===== src/rtl/lights_out_timer.sv =====
// Start-line lights-out timer: random start delay, jump-start detection and
// driver reaction-time measurement with binary and BCD results.
module lights_out_timer #(
    parameter int TICKS_PER_MS = 50000,
    parameter int MIN_DELAY_MS = 200,
    parameter int PRBS_WIDTH   = 16,
    parameter int DELAY_BITS   = 11
) (
    input  logic                  i_clk,
    input  logic                  i_arstN,
    input  logic                  i_startDelay,
    input  logic [PRBS_WIDTH-1:0] i_prbs,
    input  logic                  i_button,
    output logic                  o_delayComplete,
    output logic                  o_lightsOut,
    output logic                  o_jumpStart,
    output logic [13:0]           o_reactionMs,
    output logic [15:0]           o_reactionBcd,
    output logic                  o_valid
);

    localparam int PW = (TICKS_PER_MS > 1) ? $clog2(TICKS_PER_MS) : 1;
    localparam logic [PW-1:0] PRESC_LAST = PW'(TICKS_PER_MS - 1);
    // The cycle that samples the start rise counts as the first prescaler tick.
    localparam logic [PW-1:0] PRESC_START = (TICKS_PER_MS > 1) ? PW'(1) : '0;
    localparam logic [13:0] MS_SAT = 14'd9999;

    typedef enum logic [1:0] {IDLE, DELAY, MEASURE, CONVERT} state_t;

    state_t state, state_next;

    logic          start_q, button_q;
    logic          start_rise, button_rise;
    logic [PW-1:0] presc;
    logic          wrap;
    logic [11:0]   ms_left;
    logic [11:0]   delay_load;
    logic [13:0]   react_cnt;
    logic [13:0]   bin_sr;
    logic [15:0]   bcd_sr;
    logic [29:0]   dd_next;
    logic [3:0]    iter;
    logic          prbs_unused;

    logic load_run, jump, delay_done, hit, timeout, conv_last;

    function automatic logic [13:0] sat_inc(input logic [13:0] v);
        return (v >= MS_SAT) ? MS_SAT : v + 14'd1;
    endfunction

    function automatic logic [3:0] add3(input logic [3:0] d);
        return (d >= 4'd5) ? d + 4'd3 : d;
    endfunction

    function automatic logic [29:0] dd_step(input logic [29:0] v);
        logic [29:0] a;
        a        = v;
        a[17:14] = add3(a[17:14]);
        a[21:18] = add3(a[21:18]);
        a[25:22] = add3(a[25:22]);
        a[29:26] = add3(a[29:26]);
        return {a[28:0], 1'b0};
    endfunction

    assign start_rise  = i_startDelay & ~start_q;
    assign button_rise = i_button & ~button_q;
    assign wrap        = (presc == PRESC_LAST);
    assign delay_load  = 12'(MIN_DELAY_MS) + 12'(i_prbs[DELAY_BITS-1:0]);
    assign dd_next     = dd_step({bcd_sr, bin_sr});
    assign prbs_unused = ^i_prbs;

    always_ff @(posedge i_clk or negedge i_arstN) begin
        if (!i_arstN) begin
            state <= IDLE;
        end else begin
            state <= state_next;
        end
    end

    always_comb begin
        state_next = state;
        unique case (state)
            IDLE:    if (load_run) state_next = DELAY;
            DELAY: begin
                if (!i_startDelay || jump) state_next = IDLE;
                else if (delay_done)       state_next = MEASURE;
            end
            MEASURE: if (hit || timeout) state_next = CONVERT;
            CONVERT: if (conv_last) state_next = IDLE;
        endcase
    end

    // Jump start beats the final wrap; an FSM abort beats both.
    always_comb begin
        load_run   = 1'b0;
        jump       = 1'b0;
        delay_done = 1'b0;
        hit        = 1'b0;
        timeout    = 1'b0;
        conv_last  = 1'b0;
        unique case (state)
            IDLE: load_run = start_rise;
            DELAY: begin
                if (i_startDelay) begin
                    jump       = button_rise;
                    delay_done = !button_rise && wrap && (ms_left <= 12'd1);
                end
            end
            MEASURE: begin
                hit     = button_rise;
                timeout = !button_rise && (react_cnt == MS_SAT);
            end
            CONVERT: conv_last = (iter == 4'd13);
        endcase
    end

    always_ff @(posedge i_clk or negedge i_arstN) begin
        if (!i_arstN) begin
            start_q         <= 1'b0;
            button_q        <= 1'b0;
            presc           <= '0;
            ms_left         <= '0;
            react_cnt       <= '0;
            bin_sr          <= '0;
            bcd_sr          <= '0;
            iter            <= '0;
            o_delayComplete <= 1'b0;
            o_lightsOut     <= 1'b0;
            o_jumpStart     <= 1'b0;
            o_reactionMs    <= '0;
            o_reactionBcd   <= '0;
            o_valid         <= 1'b0;
        end else begin
            start_q         <= i_startDelay;
            button_q        <= i_button;
            o_delayComplete <= jump | delay_done;
            unique case (state)
                IDLE: begin
                    if (load_run) begin
                        ms_left     <= delay_load;
                        presc       <= PRESC_START;
                        o_valid     <= 1'b0;
                        o_jumpStart <= 1'b0;
                    end
                end
                DELAY: begin
                    presc <= wrap ? '0 : presc + 1'b1;
                    if (wrap && ms_left != 12'd0) ms_left <= ms_left - 12'd1;
                    if (jump) begin
                        o_jumpStart  <= 1'b1;
                        o_reactionMs <= '0;
                    end
                    if (delay_done) begin
                        presc     <= '0;
                        react_cnt <= '0;
                    end
                end
                MEASURE: begin
                    // Timing starts from the first cycle the lights are out.
                    if (o_lightsOut) begin
                        presc <= wrap ? '0 : presc + 1'b1;
                        if (wrap) react_cnt <= sat_inc(react_cnt);
                    end
                    if (hit || timeout) begin
                        o_lightsOut  <= 1'b0;
                        o_reactionMs <= react_cnt;
                        bin_sr       <= react_cnt;
                        bcd_sr       <= '0;
                        iter         <= '0;
                    end else begin
                        o_lightsOut <= 1'b1;
                    end
                end
                CONVERT: begin
                    {bcd_sr, bin_sr} <= dd_next;
                    iter             <= iter + 4'd1;
                    if (conv_last) begin
                        o_reactionBcd <= dd_next[29:14];
                        o_valid       <= 1'b1;
                    end
                end
            endcase
        end
    end

endmodule


===== config.mk =====
export PLATFORM = ihp-sg13g2
export DESIGN_NAME = lights_out_timer
export DESIGN_NICKNAME = d
export VERILOG_FILES = /design/src/rtl/lights_out_timer.sv
export SDC_FILE = /design/constraint.sdc
export NUM_CORES = 1
export LEC_CHECK = 0
export BUFFER_PORTS_ARGS = -buffer_cell sg13g2_buf_2
export CAP_MARGIN = 30
export CORE_AREA = 18 18 218 221
export DETAILED_ROUTE_END_ITERATION = 12
export DIE_AREA = 0 0 236 239
export HOLD_SLACK_MARGIN = 0.02
export SYNTH_ARGS = -nofsm -noshare
export SYNTH_HDL_FRONTEND = slang
export SYNTH_SLANG_ARGS = --single-unit

===== constraint.sdc =====
create_clock -name i_clk -period 1.7 [get_ports i_clk]
set_clock_uncertainty 0.1 [all_clocks]
set_input_delay 0.255 -clock i_clk [delete_from_list [all_inputs] [get_ports i_clk]]
set_output_delay 0.255 -clock i_clk [all_outputs]
set_load 0.05 [all_outputs]

=== Word-level counts from Yosys, hierarchy flattened ===
Cells that the tools add are included.

* Input port bits: 20
* Register bits: 114

* Reduce and logical (&&, ||, !) cells: 24
* Add/subtract/negate cells: 9
* Equal/unequal tests: 15
* Multiplexer cells: 45
* Bitwise operators: 5
* Order comparisons: 6

{| class="wikitable"
|+ Operators by type and width
! operator !! number
|-
| 14-bit two-way mux || 6
|-
| 14-bit case mux with 2 select lines || 3
|-
| 16-bit two-way mux || 5
|-
| 16-bit case mux with 3 select lines || 1
|-
| 16-bit case mux with 2 select lines || 1
|-
| 12-bit two-way mux || 2
|-
| 12-bit case mux with 2 select lines || 1
|-
| 16-bit by 1-bit adder with 16-bit output (second input constant) || 1
|-
| 16-bit == test (second input constant) || 1
|-
| 4-bit by 3-bit greater-or-equal comparator with 1-bit output (second input constant) || 4
|-
| 4-bit two-way mux || 4
|-
| 2-bit != test (second input constant) || 8
|-
| 3-bit AND reduction || 5
|-
| 14-bit by 1-bit adder with 14-bit output (second input constant) || 1
|-
| 14-bit == test (second input constant) || 1
|-
| 14-bit greater-or-equal comparator (second input constant) || 1
|-
| 4-bit by 2-bit adder with 4-bit output (second input constant) || 3
|-
| 8-bit by 11-bit adder with 12-bit output (first input constant) || 1
|-
| 12-bit by 1-bit less-or-equal comparator with 1-bit output (second input constant) || 1
|-
| 1-bit two-way mux || 12
|-
| 12-bit nonzero test || 1
|-
| 12-bit by 1-bit subtractor with 12-bit output (second input constant) || 1
|-
| 2-bit two-way mux || 5
|-
| 2-bit case mux with 4 select lines || 1
|-
| other kinds (20) || 34
|}

=== Depth between registers and ports, before layout ===
Gate-level depths: netlist of run 1.

* Word-level depth: 10
* Mapped depth: 10

=== Least setup slack after synthesis of run 1 ===
Ideal clock, no wire load.

* Path kind: flip-flop to flip-flop
* Start: register presc[2]
* End: register ms_left[10]
* Path slack: 0.229 ns
* Path buffers: 0
* Clock period less this slack: 1.471 ns
* Data required time: 1.484 ns
* Data arrival time: 1.254 ns
* Stages on the path, launching flop included: 7
* Cell sequence: dfrbpq_1 -> and2_2 -> nand4_1 -> nor4_2 -> a21oi_2 -> a221oi_1 -> and2_1

* Cells in the longest elaborated chain, start to end: 4

{| class="wikitable"
|+ RTL lines
! item !! RTL line !! text
|-
| from (decl) || 34 || <nowiki>logic [PW-1:0] presc;</nowiki>
|-
| from (signal assigned) || 147 || <nowiki>presc <= wrap ? '0 : presc + 1'b1;</nowiki>
|-
| from (signal assigned) || 161 || <nowiki>presc <= wrap ? '0 : presc + 1'b1;</nowiki>
|-
| 16-bit == test || 67 || <nowiki>assign wrap = (presc == PRESC_LAST);</nowiki>
|-
| 1-bit logical AND || 148 || <nowiki>if (wrap && ms_left != 12'd0) ms_left <= ms_left - 12'd1;</nowiki>
|-
| 2-bit != test (no line) || n/a ||
|-
| 3-bit AND reduction (no line) || n/a ||
|-
| to (signal assigned) || 140 || <nowiki>ms_left <= delay_load;</nowiki>
|-
| to (signal assigned) || 148 ||
|-
| to (decl) || 36 || <nowiki>logic [11:0] ms_left;</nowiki>
|}

No other way between the ends.
A chain may end at the register's enable or synchronous reset.

=== Worst setup path in the final report of run 1 ===
* Start: register ms_left[10]
* End: register react_cnt[4]

* Cells in the longest elaborated chain, start to end: 6

{| class="wikitable"
|+ RTL lines
! item !! RTL line !! text
|-
| 12-bit by 1-bit less-or-equal comparator with 1-bit output || 106 || <nowiki>delay_done = !button_rise && wrap && (ms_left <= 12'd1);</nowiki>
|-
| 1-bit logical AND || 106 ||
|-
| 1-bit two-way mux || 104 || <nowiki>if (i_startDelay) begin</nowiki>
|-
| 1-bit two-way mux || 101 || <nowiki>unique case (state)</nowiki>
|-
| 2-bit != test (no line) || n/a ||
|-
| 4-bit AND reduction (no line) || n/a ||
|-
| to (signal assigned) || 162 || <nowiki>if (wrap) react_cnt <= sat_inc(react_cnt);</nowiki>
|-
| to (decl) || 38 || <nowiki>logic [13:0] react_cnt;</nowiki>
|}

No other way between the ends.

==> reports/qor.yml, run 1 <==
nFillCells: 2621
status: "finished with violations"
clkPwrFrac: 0.456
crit_path_max_fanout: 6
layout_common_cells: "dfrbpq_1, o21ai_1, nand2_1, buf_1, nor2_1"
setup.reg_to_reg.worst_slack_ns: 0.18
io_pins: 54
synth.yosys.seq_area_share: 0.5055
routed_wl_um: 21670
switchingPower_mw: 1.711
drt_iter0_drc: 307
grt_first_pass_wirelength_um: 34600
antenna_found_initial: 0
period_share: 0.8958
die_area_um2: 56400
areaGrowthSynthToFinish_pct: 21.23
place_congestion: 0.4675
cts_made_buffers: 49
avgRoutedWirePerCell_um: 25.11
cts_num_sinks: 114
leakage_nw: 1740
post-cts-setup-buffers: 0
violations: "fanout limit"
grt_pass1_vias: 5272
metal2_usage: 0.1372
reg2reg_depth: 7
pwr-share-comb: 0.086
maxCapViolations: 0
drt_pre_antenna_iters: 4
vias_per_cell: 6.199
hold_class: "input pin to register"
die_h_um: 239
path_clk_slew_ns: 0.02
worstHoldEndpoint: "ms_left[0]"
path_cells: "or4_1 -> or4_1 -> o21ai_1 -> nand2b_1 -> buf_1 -> o21ai_1 -> o21ai_1"
clkLatencyLatePin_ns: 0.37
cp-start-kind: "register"
cts_tree: "done"
hold_depth: 3
metal3_usage: 0.07723
path_common_cell: "o21ai_1"
drv_fanout: 1
slowest_stage: "or4_1"
mostFrequentLayoutCell: "dfrbpq_1"
detail-route-antenna-nets: 0
dp_hpwl_um: 15990
clk_path_buf_depth: 3
drc: 0
num-nets-final: 871
seq_power_share: 0.458
holdCritStartpoint: "i_prbs[0]"
yosys_warnings: 1
max_slew.worst_pin.slew_ns: 0.2822
num_vias: 5350
fin_tns_setup_ns: 0
drv_slew: 0
synth.avg_cell_area_um2: 15.43
core_area_um2: 40000
setup_violations: 0
top_usage_layer: "Metal2"
fmax_mhz: 656.7
period_needed_ns: 1.523
grtUsageTotal: 0.05220
p_per_area_nw_per_um2: 643.4
power_switching_share: 0.1985
ir_worst_vdd_mv: 47.05
ys_ff_latch: 114
synth_area_um2: 11050
crit_family: "simple AND/OR/NAND/NOR gates"
synth_cell_types: 33
arrival_ns: 1.66
r2r-start: "ms_left[10]"
insertedDiodeCount: 0
max_stage_delay_ns: 0.27
regArea_um2: 5585
r2r_end: "react_cnt[4]"
initial_core_util: 0.2762
fin_area_um2: 13400
cp.required_ns: 1.84
die_x_um: 236
hold_viol: 0
grt_max_degree: 17
fp-row-count: 53
startpoint: "ms_left[10]"
h-tree-depth: 5
multi_input_area_um2: 4797
rsz0062_at_grt: "false"
relSlewSlack: 0.8875
root_buffer: "buf_8"
wl_metal2_um: 12140
end_kind: "register"
metal4_usage: 0
netlist_instances: 716
n_tap_cell: 0
drive_above_1_share: 0.1333
internal-power_mw: 6.907
metal4_length_um: 645
metal3_length_um: 8820
synth_nets: 736
postPlaceCellArea_um2: 11710
path_buf_inv: 1
io_buffers: 48
critPathKind: "register to register"
gr-total-overflow: 0
==> stage by stage <==
| step | power, mW | instances | hold slack [ns] | utilization | setup WS, ns |
|---|---|---|---|---|---|
| after floorplan | 4.499 | 716 | 0.1626 | - | 0.2292 |
| after global placement | 4.685 | 794 | 0.1740 | 0.2926 | 0.1843 |
| after detailed placement | 4.701 | 794 | 0.1770 | 0.2926 | 0.1403 |
| after CTS | 8.649 | 863 | 0.03119 | 0.3346 | 0.1380 |
| after global routing | 8.929 | 863 | 0.04057 | 0.3349 | 0.04408 |
| final | 8.619 | 863 | 0.05174 | 0.3349 | 0.1772 |
==> power by group through the flow <==
stage               clock, mW  sequential, mW  combinational (mW)
CTS                      3.96            3.95               0.744
global placement            0            3.97               0.718
floorplan                   0            3.94               0.562
finish                   3.93            3.95               0.744
detailed placement          0            3.97               0.729
global route             4.12            3.97               0.838
==> timing repair <==
action	CTS	global route
endpoints found under the setup margin	0	1
resized for setup	0	1
hold endpoints to repair	7	0
hold buffers	6	0
==> worst reg2reg max path: cells and delay by family, from the launching register on <==
family,cells,stage delay (ns)
compound gates,3,0.36
buf+inv,1,0.16
flops,1,0.20
simple gates,3,0.59
==> synth_stat cells <==
cell,count,area [um2]
a21o_1,9,114.3
buf_2,6,54.43
nor2b_1,10,90.72
xor2_1,15,217.7
or3_2,1,14.52
a22oi_1,21,227.8
nor4_2,1,21.77
nand3b_1,3,38.10
buf_4,3,43.55
nor4_1,11,119.8
buf_1,48,348.4
a221oi_1,3,43.55
and2_2,1,10.89
nand2_1,94,682.2
nand4_1,14,152.4
dfrbpq_1,114,5585
or3_1,3,38.10
mux2_1,9,163.3
o21ai_1,109,988.8
a21oi_2,1,14.52
and3_1,4,50.80
nand2b_1,25,226.8
nand3_1,22,199.6
nor2_1,61,442.7
nor3_1,12,108.9
buf_8,2,47.17
or2_1,2,18.14
and4_1,7,101.6
a21oi_1,41,372.0
xnor2_1,6,87.09
or4_1,4,58.06
inv_1,34,185.1
and2_1,20,181.4
==> sequential cells by signal (all words and copies together), names as in the netlist, 4 cells and up <==
signal         count
o_reactionBcd     16
o_reactionMs      14
bin_sr            14
react_cnt         14
presc             16
ms_left           12
iter               4
bcd_sr            16
==> per-layer routing <==
metal	share of wire	vias to the layer above
Metal4	0.030	9
Metal5	0.0029	-
Metal2	0.56	2406
Metal3	0.41	113
Metal1	-	2822
==> how the worst max path moves through the flow <==
stage	to	slack [ns]	cells past startpoint
5_1_grt	react_cnt[5]	0.04	8
6_report	react_cnt[4]	0.18	7
2_1_floorplan	ms_left[10]	0.23	6
4_1_cts	o_reactionMs[9]	0.14	8
3_3_place_gp	o_reactionMs[9]	0.18	8
3_5_place_dp	o_reactionMs[9]	0.14	8
==> kinds of logic (layout without fill, tap and decap cells) <==
group / after synthesis / count (layout) / share of synthesized area
DFF: 114 / 114 / 0.5055
AOI/OAI and AO/OA: 184 / 184 / 0.1594
muxes: 9 / 9 / 0.01478
xor gates and xnor gates: 21 / 21 / 0.02759
buffers and inverters: 93 / 240 / 0.06142
and+or+nand+nor: 295 / 295 / 0.2314
==> layout make-up <==
cell class	instances	area share
clock inverters	14	0.005689
clock buffers	49	0.1123
repair buffers	143	0.09319
flip-flops and latches	114	0.4169
inverters	34	0.01382
multi-input cells	509	0.3581
(Power assumes the default switching activity.)
==> inputs of run 2 (changes only) <==
- CORE_AREA: 18 18 218 221 -> 17 17 217 220
- DIE_AREA: 0 0 236 239 -> 0 0 234 237
==> reports/qor.yml, run 2 (same netlist as run 1, synthesis figures left out) <==
cts_num_sinks: 114  # unchanged
clk_path_buf_depth: 3  # unchanged
drv_fanout: 1  # unchanged
period_needed_ns: 1.601  # was 1.523 ns
insertedDiodeCount: 0  # unchanged
hold_viol: 0  # unchanged
antenna_found_initial: 0  # unchanged
grtUsageTotal: 0.05139  # was 0.05220
holdWs_ns: 0.1059  # was 0.05174 ns
max_slew.worst_pin.slew_ns: 0.3153  # was 0.2822 ns
h-tree-depth: 5  # unchanged
die_x_um: 234  # was 236 um
io_buffers: 48  # unchanged
arrival_ns: 1.73  # was 1.66 ns
place_ws_ns: 0.07630  # was 0.1403 ns
n_tap_cell: 0  # unchanged
rsz0062_at_grt: "false"  # unchanged
routed_wl_um: 21180  # was 21670 um
root_buffer: "buf_8"  # unchanged
num-nets-final: 863  # was 871
drt_pre_antenna_iters: 4  # unchanged
setup_violations: 0  # unchanged
setup_ws_ns: 0.09893  # was 0.1772 ns
detail-route-antenna-nets: 0  # unchanged
cp.required_ns: 1.83  # was 1.84 ns
gr-total-overflow: 0  # unchanged
clkLatencyLatePin_ns: 0.37  # about the same
fin_tns_setup_ns: 0  # unchanged
multi_input_area_um2: 4797  # unchanged
die_h_um: 237  # was 239 um
regArea_um2: 5585  # unchanged
vias_per_cell: 6.211  # was 6.199
relSlewSlack: 0.8743  # was 0.8875
drt_iter0_drc: 210  # was 307
layout_common_cells: "dfrbpq_1, o21ai_1, nand2_1, buf_1, nor2_1"  # unchanged
dp.cells: 785  # was 794
violations: "fanout limit"  # unchanged
status: "finished with violations"  # unchanged
drive_above_1_share: 0.1368  # was 0.1333
cts_made_buffers: 49  # unchanged
io_pins: 54  # unchanged
drc: 0  # unchanged
maxCapViolations: 0  # unchanged
num_vias: 5310  # was 5350
ir_worst_vdd_mv: 14.98  # was 47.05 mV
cp-start-kind: "input pin"  # was register
crit_path_max_fanout: 8  # was 6
hold_class: "input pin to register"  # unchanged
grt_first_pass_wirelength_um: 33480  # was 34600 um
die_area_um2: 55460  # was 56400 um2
core_area_um2: 40000  # unchanged
fp-row-count: 53  # unchanged
place_congestion: 0.4669  # was 0.4675
cts_tree: "done"  # unchanged
end_kind: "register"  # unchanged
critPathKind: "input pin to register"  # was register to register
fmax_mhz: 624.6  # was 656.7 MHz
post-cts-setup-buffers: 0  # unchanged
period_share: 0.9418  # was 0.8958
leakage_nw: 1743  # was 1740 nW
fin_cells: 855  # was 863
p_per_area_nw_per_um2: 641.7  # was 643.4 nW/um2
path_clk_slew_ns: 0.02  # about the same
mostFrequentLayoutCell: "dfrbpq_1"  # unchanged
reg_top3: "bcd_sr x16, o_reactionBcd x16, presc x16"  # unchanged
grt_pass1_vias: 5269  # was 5272
areaGrowthSynthToFinish_pct: 21.05  # was 21.23%
dp_hpwl_um: 15820  # was 15990 um
grt_max_degree: 17  # unchanged
drv_slew: 0  # unchanged
avgRoutedWirePerCell_um: 24.77  # was 25.11 um
nFillCells: 2615  # was 2621
initial_core_util: 0.2762  # unchanged
-- run 2: cell count changes in the layout (fill, tap and decap cells not counted) --
cell,before,now
buf_1,76,65
buf_4,3,5
buf_2,56,55
buf_8,35,36
dlygate4sd3_1,6,7
-- run 2: timing repair --
action / 4_1_cts / 5_1_grt
endpoints found under the hold margin: 8 / 0
setup endpoints to repair: 0 / 15
resized for setup: 0 / 1
hold buffers: 7 / 0
-- run 2: cell type report --
| cell class | instances | share of cell area |
|---|---|---|
| flip-flops and latches | 114 | 0.4175 |
| multi-input cells | 509 | 0.3587 |
| clock buffers | 49 | 0.1125 |
| repair buffers | 135 | 0.09183 |
| inverters | 34 | 0.01384 |
| clock inverters | 14 | 0.005697 |
-- run 2: power by group --
part | internal [mW] | switching (mW) | total [mW]
logic | 0.270 | 0.466 | 0.736
registers | 3.82 | 0.127 | 3.95
clock network | 2.81 | 1.09 | 3.90
total | 6.90 | 1.68 | 8.58
-- run 2: path summary, 6_finish.rpt --
| check | cells past startpoint | slack (ns) | start | to |
|---|---|---|---|---|
| worst max-delay path | 9 | 0.1 | i_startDelay | presc[15] |
| worst min-delay path | 4 | 0.11 | i_prbs[6] | ms_left[6] |
| worst max register to register | 8 | 0.12 | presc[2] | react_cnt[4] |
| worst min register to register | 2 | 0.18 | o_reactionBcd[9] | o_reactionBcd[9] |
| max in group asynchronous | 3 | 0.97 | i_arstN | react_cnt[5] |
| min in group asynchronous | 2 | 0.18 | i_arstN | ms_left[7] |
-- run 2: layer usage --
| metal | wire length (um) | up-vias | GRT usage |
|---|---|---|---|
| Metal5 | 0 | - | 0 |
| Metal4 | 440 | 0 | 0 |
| Metal3 | 8732 | 109 | 0.07715 |
| Metal2 | 12000 | 2401 | 0.1349 |
| Metal1 | - | 2800 | - |
-- run 2: worst max-delay path: stages --
cell	delay, ns
dlygate4sd3_1	0.38
buf_2	0.12
nand2b_1	0.13
a22oi_1	0.16
buf_1	0.21
buf_1	0.15
nand4_1	0.14
xor2_1	0.12
nor2_1	0.07
-- run 2: metrics by stage --
stage	power (mW)	area [um2]	util
floorplan	4.499	11050	-
global placement	4.678	11670	0.2917
detailed placement	4.691	11670	0.2917
CTS	8.610	13360	0.3341
global route	8.866	13380	0.3344
finish	8.583	13380	0.3344
